## src/rtl/i2s_tx_ctrl.sv

```systemverilog
`default_nettype none
// +--------------------------------------------------------------------------+
// | Module   : i2s_tx_ctrl                                                   |
// | Purpose  : Stereo I2S transmitter; MCLK/SCLK/LRCK/SDATA from one phase    |
// |            counter, left/right pairs taken over a valid/ready handshake. |
// | Option   : I2S_TX_HOLD_LAST_EN - replay the last pair on an underrun.    |
// | Revision : 1.0 - initial release                                         |
// +--------------------------------------------------------------------------+
module i2s_tx_ctrl #(
    parameter int MCLK_HALF = 4,
    parameter int SCLK_DIV  = 4,
    parameter int SAMPLE_W  = 24
) (
    input  logic                clk,
    input  logic                rst,
    input  logic                en,
    input  logic                s_valid,
    output logic                s_ready,
    input  logic [SAMPLE_W-1:0] s_left,
    input  logic [SAMPLE_W-1:0] s_right,
    output logic                mclk,
    output logic                sclk,
    output logic                lrck,
    output logic                sdata,
    output logic                frame_start,
    output logic                underrun
);

    localparam int         c_MCLK_BIT  = $clog2(MCLK_HALF);
    localparam int         c_SCLK_BIT  = $clog2(MCLK_HALF * SCLK_DIV);
    localparam int         c_P_W       = c_SCLK_BIT + 7;
    localparam logic [4:0] c_LAST_SLOT = 5'(SAMPLE_W);

    typedef enum logic [0:0] {
        ST_WAIT = 1'b0,
        ST_RUN  = 1'b1
    } state_t;

    state_t              r_state;
    state_t              w_state_nxt;
    logic [c_P_W-1:0]    r_p;
    logic                r_alive;
    logic                r_full;
    logic [SAMPLE_W-1:0] r_hold_l;
    logic [SAMPLE_W-1:0] r_hold_r;
    logic [SAMPLE_W-1:0] r_sh_l;
    logic [SAMPLE_W-1:0] r_sh_r;
    logic                r_mclk;
    logic                r_sclk;
    logic                r_lrck;
    logic                r_sdata;
    logic                r_frame_start;
    logic                r_underrun;

    logic                w_boundary;
    logic                w_slot_start;
    logic                w_right_half;
    logic [4:0]          w_k;
    logic                w_bit_slot;
    logic                w_accept;
    logic                w_load_pair;
    logic                w_underrun;
    logic [SAMPLE_W-1:0] w_fill_l;
    logic [SAMPLE_W-1:0] w_fill_r;

    // Slot index within the half-frame sits directly above the SCLK bit.
    assign w_boundary   = (r_p == '0);
    assign w_slot_start = (r_p[c_SCLK_BIT:0] == '0);
    assign w_right_half = r_p[c_P_W-1];
    assign w_k          = r_p[c_P_W-2:c_SCLK_BIT+1];
    assign w_bit_slot   = (w_k != 5'd0) && (w_k <= c_LAST_SLOT);
    assign w_accept     = s_valid && s_ready;

    assign s_ready      = r_alive && !r_full;
    assign mclk         = r_mclk;
    assign sclk         = r_sclk;
    assign lrck         = r_lrck;
    assign sdata        = r_sdata;
    assign frame_start  = r_frame_start;
    assign underrun     = r_underrun;

    always_ff @(posedge clk) begin
        if (rst) begin
            r_state <= ST_WAIT;
        end else begin
            r_state <= w_state_nxt;
        end
    end

    always_comb begin
        w_state_nxt = r_state;
        w_load_pair = 1'b0;
        w_underrun  = 1'b0;
        if (w_boundary) begin
            case (r_state)
                ST_WAIT: begin
                    if (en && r_full) begin
                        w_load_pair = 1'b1;
                        w_state_nxt = ST_RUN;
                    end
                end
                ST_RUN: begin
                    if (!en) begin
                        w_state_nxt = ST_WAIT;
                    end else if (r_full) begin
                        w_load_pair = 1'b1;
                    end else begin
                        w_underrun = 1'b1;
                    end
                end
                default: w_state_nxt = ST_WAIT;
            endcase
        end
    end

`ifdef I2S_TX_HOLD_LAST_EN
    logic [SAMPLE_W-1:0] r_last_l;
    logic [SAMPLE_W-1:0] r_last_r;

    always_ff @(posedge clk) begin
        if (rst) begin
            r_last_l <= '0;
            r_last_r <= '0;
        end else if (w_load_pair) begin
            r_last_l <= r_hold_l;
            r_last_r <= r_hold_r;
        end
    end

    assign w_fill_l = w_load_pair ? r_hold_l : (w_underrun ? r_last_l : '0);
    assign w_fill_r = w_load_pair ? r_hold_r : (w_underrun ? r_last_r : '0);
`else
    assign w_fill_l = w_load_pair ? r_hold_l : '0;
    assign w_fill_r = w_load_pair ? r_hold_r : '0;
`endif

    // A boundary load and a fresh accept never coincide: accept needs full=0.
    always_ff @(posedge clk) begin
        if (rst) begin
            r_alive  <= 1'b0;
            r_full   <= 1'b0;
            r_hold_l <= '0;
            r_hold_r <= '0;
        end else begin
            r_alive <= 1'b1;
            if (w_accept) begin
                r_full   <= 1'b1;
                r_hold_l <= s_left;
                r_hold_r <= s_right;
            end else if (w_load_pair) begin
                r_full <= 1'b0;
            end
        end
    end

    always_ff @(posedge clk) begin
        if (rst) begin
            r_p           <= '0;
            r_mclk        <= 1'b0;
            r_sclk        <= 1'b0;
            r_lrck        <= 1'b0;
            r_frame_start <= 1'b0;
            r_underrun    <= 1'b0;
        end else begin
            r_p           <= r_p + 1'b1;
            r_mclk        <= r_p[c_MCLK_BIT];
            r_sclk        <= r_p[c_SCLK_BIT];
            r_lrck        <= w_right_half;
            r_frame_start <= w_boundary;
            r_underrun    <= w_underrun;
        end
    end

    // Bits leave MSB-first, one per SCLK period, starting one slot after LRCK.
    always_ff @(posedge clk) begin
        if (rst) begin
            r_sh_l  <= '0;
            r_sh_r  <= '0;
            r_sdata <= 1'b0;
        end else if (w_boundary) begin
            r_sh_l  <= w_fill_l;
            r_sh_r  <= w_fill_r;
            r_sdata <= 1'b0;
        end else if (w_slot_start) begin
            if (!w_bit_slot) begin
                r_sdata <= 1'b0;
            end else if (w_right_half) begin
                r_sdata <= r_sh_r[SAMPLE_W-1];
                r_sh_r  <= r_sh_r << 1;
            end else begin
                r_sdata <= r_sh_l[SAMPLE_W-1];
                r_sh_l  <= r_sh_l << 1;
            end
        end
    end

endmodule
`default_nettype wire

```

## config.mk

```make
export PLATFORM = asap7
export DESIGN_NAME = i2s_tx_ctrl
export DESIGN_NICKNAME = d
export VERILOG_FILES = /design/src/rtl/i2s_tx_ctrl.sv
export SDC_FILE = /design/constraint.sdc
export NUM_CORES = 1
export LEC_CHECK = 0
export ABC_AREA = 1
export BUFFER_PORTS_ARGS = -buffer_cell BUFx2_ASAP7_75t_R
export CAP_MARGIN = 10
export CORE_ASPECT_RATIO = 1.2
export CORE_MARGIN = 1
export CORE_UTILIZATION = 54
export CORNER = WC
export CTS_CLUSTER_SIZE = 25
export DETAILED_ROUTE_END_ITERATION = 8
export GPL_TIMING_DRIVEN = 0
export PLACE_DENSITY = 0.78
export SLEW_MARGIN = 20
export SYNTH_ARGS = -nofsm -noshare
export SYNTH_HDL_FRONTEND = slang
export SYNTH_SLANG_ARGS = --single-unit
```

## constraint.sdc

```tcl
# times in ps, capacitances in fF
create_clock -name clk -period 413 [get_ports clk]
set_clock_uncertainty 20 [all_clocks]
set_input_delay 82.6 -clock clk [delete_from_list [all_inputs] [get_ports clk]]
set_output_delay 82.6 -clock clk [all_outputs]
set_load 2 [all_outputs]
```

==> results of run 1 <==
flip-flops by register name, summed over array words and instances, names as in the netlist, 11 cells and up:
name and count:
r_sh_r 24, r_hold_r 24, r_hold_l 24, r_p 11
r_sh_l 24
where the power goes:
part	leakage [nW]	switching, mW	total (mW)	internal [mW]
logic	916	0.0884	0.160	0.0712
registers	315	0.0123	0.304	0.292
clock network	104	0.107	0.298	0.191
timing repair:
action	CTS	global route
hold endpoints to repair	48	33
pin swaps	8	4
endpoints found under the setup margin	75	60
setup buffers	17	7
resized for setup	17	12
hold buffers	51	33
through the flow:
stage	power, mW	utilization (%)	cell area, um^2	hold slack (ps)
5_1_grt	0.784	69.7	107	-0.183
3_3_place_gp	0.454	60.5	93.1	78.0
6_report	0.763	69.7	107	5.02
4_1_cts	0.761	67.5	104	0.0833
2_1_floorplan	0.437	-	86.0	73.0
3_5_place_dp	0.456	60.5	93.1	78.8
placed cells by master (no fill, tap or decap), types with 2 or more instances in the layout:
| cell | count |
|---|---|
| INVx2 | 4 |
| OAI21x1 | 94 |
| INVx3 | 4 |
| BUFx12f | 4 |
| DFFHQNx1 | 116 |
| AOI21x1 | 76 |
| AND2x2 | 8 |
| BUFx2 | 182 |
| BUFx6f | 6 |
| OR2x2 | 2 |
| AO21x1 | 4 |
| NAND2x1 | 14 |
| INVx1 | 89 |
| NOR2x2 | 60 |
| BUFx3 | 10 |
| NAND2x2 | 3 |
| NOR2x1 | 30 |
| NAND3x2 | 2 |
| BUFx10 | 18 |
| NAND3x1 | 2 |
| BUFx4f | 12 |
| OA21x2 | 74 |
| AND3x1 | 8 |
kinds of logic after synthesis:
| group | after synthesis |
|---|---|
| compound gates | 250 |
| buf+inv | 137 |
| flops | 116 |
| simple gates | 133 |
routing by layer:
layer	track usage [%]	part of all wire, %
M5	2.32	2.5
M4	3.19	6.3
M7	0	0
M6	0	0
M3	20.0	55
M2	18.1	36
cell usage after synthesis, types with 2 or more instances:
cell	number	area share [%]
NAND2x1	15	1.5
DFFHQNx1	116	40
AND3x1	8	0.83
NOR2x1	50	5.2
OAI21x1	94	13
NAND3x1	2	0.38
AOI21x1	76	10
INVx1	90	4.6
NOR2x2	40	6.9
NAND2x2	2	0.34
BUFx6f	3	0.52
INVx2	4	0.28
NAND3x2	2	0.69
BUFx3	11	1.1
AO21x1	4	0.41
BUFx2	26	2.2
AND2x2	8	0.83
OA21x2	74	8.9
BUFx12f	2	0.62
OR2x2	2	0.21
final cells by class:
cell class | count | area [um^2]
fill | 734 | 46.7
multi-input combinational | 383 | 44.0
buffer | 42 | 4.58
tap | 100 | 2.92
sequential | 116 | 33.8
clock buffer | 27 | 4.90
timing repair buffer | 165 | 12.2
inverter | 95 | 4.36
clock inverter | 5 | 0.394
path summary, 6_finish.rpt:
path         cells after the start                 endpoint
max reg2reg                      9   r_sh_r[4]$_SDFFE_PP0P_
min reg2reg                      3  r_sh_l[19]$_SDFFE_PP0P_
min                              3        r_p[2]$_SDFF_PP0_
max                              9   r_sh_r[4]$_SDFFE_PP0P_
tightest hold or removal path, stage by stage:
cell and delay [ps]:
BUFx2 36, NOR2x1 24, OA21x2 23
==> metrics.md, run 1 <==
| Metric | Value |
|---|---|
| Outcome | `finished with violations` |
| Failing checks | `setup timing` |
| WL M2 | `538 um` |
| Initial Util | `55.0%` |
| Worst-margin pin slew | `114 ps` |
| Crit-path max FO | `10` |
| Sequential area share after synthesis | `40.0%` |
| Vias | `5,774` |
| Buf/Inv on CP | `3` |
| CP Launch Type | `flip-flop` |
| DRC viols | `0` |
| Final WS setup | `-5.83 ps` |
| Die H | `15.7 um` |
| Setup-failing EPs final | `17` |
| Simple-gate portion of the synthesized area | `17.4%` |
| Ports | `59` |
| Core area | `154 um^2` |
| Syn avg cell area | `0.133 um^2` |
| Maxcap violations | `0` |
| Mapped cell area | `84.7 um^2` |
| Root Buffer | `BUFx4` |
| Primary FF master, synth | `DFFHQNx1` |
| Beginning of the worst hold path | `rst` |
| # nets final | `872` |
| FF-to-FF setup slack | `-6 ps` |
| TritonCTS clock tree | `done` |
| Critical path's largest stage delay | `97 ps` |
| Global-route wire length before repair | `2480 um` |
| Post-synth ARST share | `0%` |
| Final antenna-violating net count | `0` |
| Vias in the first global route | `5,611` |
| CTS max path bufs | `2` |
| M3 wire length | `806 um` |
| Worst Setup SP | `r_p[0]$_SDFF_PP0_` |
| WS Path Type | `reg -> reg` |
| Placement Setup Slack | `-56.4 ps` |
| Pin count of the biggest net entering global routing | `17` |
| Slew margin rel. | `64.4%` |
| Grt ovf | `0` |
| Delay-heaviest family, CP | `simple AND/OR/NAND/NOR gates` |
| Clk sink count | `116` |
| M4 wire length | `93 um` |
| Final Hold Violating Endpoints | `0` |
| Worst-skew pair later-pin latency | `122 ps` |
| CTS buffer count | `17` |
| Clock-pin slew on the worst setup and hold paths | `21 ps` |
| Fraction of layout cells with a size suffix above 1 | `47.7%` |
| Die Area | `211 um^2` |
| Peak Freq | `2390 MHz` |
| Final Max Slew Viols | `0` |
| DP Wirelength | `1070 um` |
| Worst Path Arrival | `497 ps` |
| Min-delay worst type | `in -> reg` |
| Synth Instances | `636` |
| Port Buffers | `57` |
| Synth-to-Final Area Change | `26.6%` |
| Yosys warning count | `1` |
| Final worst-path cycle share | `101%` |
| RSZ-0062 raised after global routing | `yes` |
| Compound-Gate Fraction of Synth Area | `33.1%` |
| Row count | `50` |
| Worst r2r src | `r_p[0]$_SDFF_PP0_` |
| GP Congestion | `0.542` |
| Xor-xnor portion of the synthesized cell area | `0%` |
| Worst VDD drop | `0.00327 V` |
| Number of antenna diodes | `0` |
| Die Wd | `13.4 um` |
| Largest family of logic cells by synthesized area | `compound AO/OA/AOI/OAI gates` |
| Crit path required time | `491 ps` |
| Netlist cell types | `27` |
| CP max stage cell | `DFFHQNx1` |
| Final Critical Period | `419 ps` |
| Power Density | `7120 nW/um^2` |
| Critical Path End Type | `flip-flop` |
| Final WL | `1480 um` |
| H-tree Lvls | `4` |
| Pre-antenna DRT Iters | `2` |
| Adder-cell area share of the yosys netlist | `0%` |
| Synth Register Bits | `116` |
| Wire per inst | `1.58 um` |
| Syn nets | `688` |
| Fin Setup TNS | `-34.1 ps` |
| DR iter-0 viols | `68` |
| Placed Cells | `793` |
| Worst path cell trace | `NAND2x1 > NOR3x1 > OAI21x1 > OAI21x1 > BUFx6f > INVx8 > BUFx12f > NOR2x2 > NOR2x2` |
| Layout Cells excl Fill | `933` |
| Total track usage | `9.03%` |
| Vias/cell | `6.19` |
| Leak Pwr | `1340 nW` |
Note: power is estimated with default switching activity, not from simulation.
==> run 2, diff against run 1 <==
--- a/config.mk
+++ b/config.mk
@@ -7,13 +7,14 @@
 export LEC_CHECK = 0
 export ABC_AREA = 1
-export BUFFER_PORTS_ARGS = -buffer_cell BUFx2_ASAP7_75t_R
 export CAP_MARGIN = 10
 export CORE_ASPECT_RATIO = 1.2
 export CORE_MARGIN = 1
-export CORE_UTILIZATION = 54
+export CORE_UTILIZATION = 57
 export CORNER = WC
 export CTS_CLUSTER_SIZE = 25
 export DETAILED_ROUTE_END_ITERATION = 8
+export DONT_BUFFER_PORTS = 1
 export GPL_TIMING_DRIVEN = 0
+export MAX_ROUTING_LAYER = M5
 export PLACE_DENSITY = 0.78
 export SLEW_MARGIN = 20
--- a/constraint.sdc
+++ b/constraint.sdc
@@ -4,3 +4,3 @@
 set_input_delay 82.6 -clock clk [delete_from_list [all_inputs] [get_ports clk]]
 set_output_delay 82.6 -clock clk [all_outputs]
-set_load 2 [all_outputs]
+set_load 10 [all_outputs]
==> metrics.md, run 2 (same netlist as run 1, synthesis figures left out) <==
| Metric | Value |
|---|---|
| Initial Util | `57.8%` |
| Final Critical Period | `425 ps` |
| Outcome | `finished with violations` |
| Delay-heaviest family, CP | `flip-flops` |
| CTS buffer count | `17` |
| Die Wd | `13.1 um` |
| Ports | `59` |
| Combinational share of power | `21.7%` |
| WP depth | `9` |
| CP Launch Type | `flip-flop` |
| Total track usage | `12.7%` |
| Worst hold slack | `5.32 ps` |
| Peak Freq | `2360 MHz` |
| H-tree Lvls | `4` |
| Wire per inst | `1.66 um` |
| Crit path required time | `493 ps` |
| Critical Path End Type | `flip-flop` |
| Hold Path Depth | `4` |
| Grt ovf | `0` |
| Commonest cells after routing, fill and taps aside | `187 x BUFx2, 116 x DFFHQNx1, 94 x OAI21x1` |
| Buf/Inv on CP | `3` |
| Finished Cell Area | `109 um^2` |
| Final Max Slew Viols | `0` |
| Row count | `49` |
| Port Buffers | `0` |
| Final worst-path cycle share | `103%` |
| Final antenna-violating net count | `0` |
| FILL cells | `658` |
| # nets final | `885` |
| DR iter-0 viols | `91` |
| Utilization after layout | `74.1%` |
| Core area | `146 um^2` |
| Net switching power | `0.212 mW` |
| Commonest non-fill, non-tap cell in the layout | `BUFx2` |
| Power Density | `7130 nW/um^2` |
| Worst path most repeated cell | `OAI21x1` |
| Die Area | `201 um^2` |
| RSZ-0062 raised after global routing | `yes` |
| CTS max path bufs | `2` |
| Area post-placement | `89.0 um^2` |
| CP max stage cell | `DFFHQNx1` |
| Final WS setup | `-11.6 ps` |
| Pin count of the biggest net entering global routing | `17` |
| WS Path Type | `reg -> reg` |
| Failing checks | `setup timing` |
| Placed Cells | `734` |
| FF-to-FF setup slack | `-12 ps` |
| Vias | `5,820` |
| DP Wirelength | `1040 um` |
| Min-delay worst type | `in -> reg` |
| Maxcap violations | `0` |
| Worst path cell trace | `NAND2x1 > INVx1 > NOR2x1 > OAI21x1 > OAI21x1 > BUFx3 > BUFx12f > OAI21x1 > NOR2x2` |
| Worst-skew pair later-pin latency | `123 ps` |
| Synth-to-Final Area Change | `28.2%` |
| Final Hold Violating Endpoints | `0` |
| Leak Pwr | `1350 nW` |
| TritonCTS clock tree | `done` |
| Critical path's largest stage delay | `104 ps` |
| Final WL | `1570 um` |
| Clock-pin slew on the worst setup and hold paths | `22 ps` |
| Vias/cell | `6.17` |
| Die H | `15.4 um` |
| Clk sink count | `116` |
| Root Buffer | `BUFx4` |
| Worst VDD drop | `0.00539 V` |
| Slew margin rel. | `50.8%` |
| Fraction of layout cells with a size suffix above 1 | `48.8%` |
| Sequential power share | `39.3%` |
| Pre-antenna DRT Iters | `3` |
| GP Congestion | `0.588` |
| Vias in the first global route | `5,617` |
| DRC viols | `0` |
| R2R cell count | `9` |
| Crit-path max FO | `10` |
| Switching Share | `27.3%` |
| Global-route wire length before repair | `2550 um` |
| Int Power | `0.562 mW` |
| Clock power share | `39.0%` |
| Number of antenna diodes | `0` |
| Worst-margin pin slew | `157 ps` |
| Layout Cells excl Fill | `944` |
| Setup-failing EPs final | `33` |
| Worst Path Arrival | `504 ps` |
[run 2: cell count changes in the layout (fill, tap and decap cells not counted), moves of 2 or more]
cell    change
INVx2       -2
BUFx10      +4
NOR2x1      -4
NOR2x2      +4
BUFx3       +6
INVx3       +3
BUFx2       +5
[run 2: final timing paths]
| path | end | start |
|---|---|---|
| min reg2reg | r_sh_l[18]$_SDFFE_PP0P_ | r_hold_l[18]$_SDFFE_PP0P_ |
| max reg2reg | r_sh_r[16]$_SDFFE_PP0P_ | r_p[8]$_SDFF_PP0_ |
| min | underrun$_SDFF_PP0_ | en |
| max | r_sh_r[16]$_SDFFE_PP0P_ | r_p[8]$_SDFF_PP0_ |
[run 2: layout make-up]
class	count	area (um^2)	area share, %
multi-input combinational	383	44.3	40.8
sequential	116	33.8	31.2
timing repair buffer	178	13.2	12.2
clock buffer	27	4.97	4.58
buffer	42	4.78	4.41
inverter	95	4.29	3.95
tap	98	2.86	2.63
clock inverter	5	0.365	0.336
[run 2: power groups by stage]
stage	Combinational [mW]	Clock [mW]	Sequential, mW
floorplan	0.128	0	0.311
global placement	0.137	0	0.312
detailed placement	0.139	0	0.312
CTS	0.159	0.303	0.304
global route	0.176	0.313	0.305
finish	0.168	0.302	0.305
[run 2: per-stage QoR]
step / TNS, ps / total power, mW / setup slack (ps)
after floorplan: -559 / 0.439 / -19.6
after detailed placement: -3117 / 0.451 / -57.6
after global routing: -711 / 0.795 / -21.2
after global placement: -2762 / 0.449 / -51.8
final: -186 / 0.774 / -11.6
after CTS: -104 / 0.767 / -6.56
[run 2: timing repair]
item,in CTS,in global routing
endpoints found under the setup margin,101,99
pin swaps,8,9
setup buffers,20,14
hold buffers,115,28
resized for setup,25,14
hold endpoints to repair,50,28
gates cloned,0,1
[run 2: routing by layer]
metal / global-route usage, % / wire length, um / up-vias
M7: - / 0 / -
M6: - / 0 / 0
M5: 2.71 / 44 / 0
M4: 3.42 / 89 / 42
M3: 21.9 / 865 / 204
M2: 19.1 / 572 / 3129
M1: - / - / 2445
[run 2: worst reg2reg max path, delay by kind of cell (launching register included)]
family / cells / stage delay [ps]
AOI/OAI and AO/OA: 3 / 97
buffers and inverters: 3 / 99
DFF: 1 / 104
and+or+nand+nor: 3 / 81
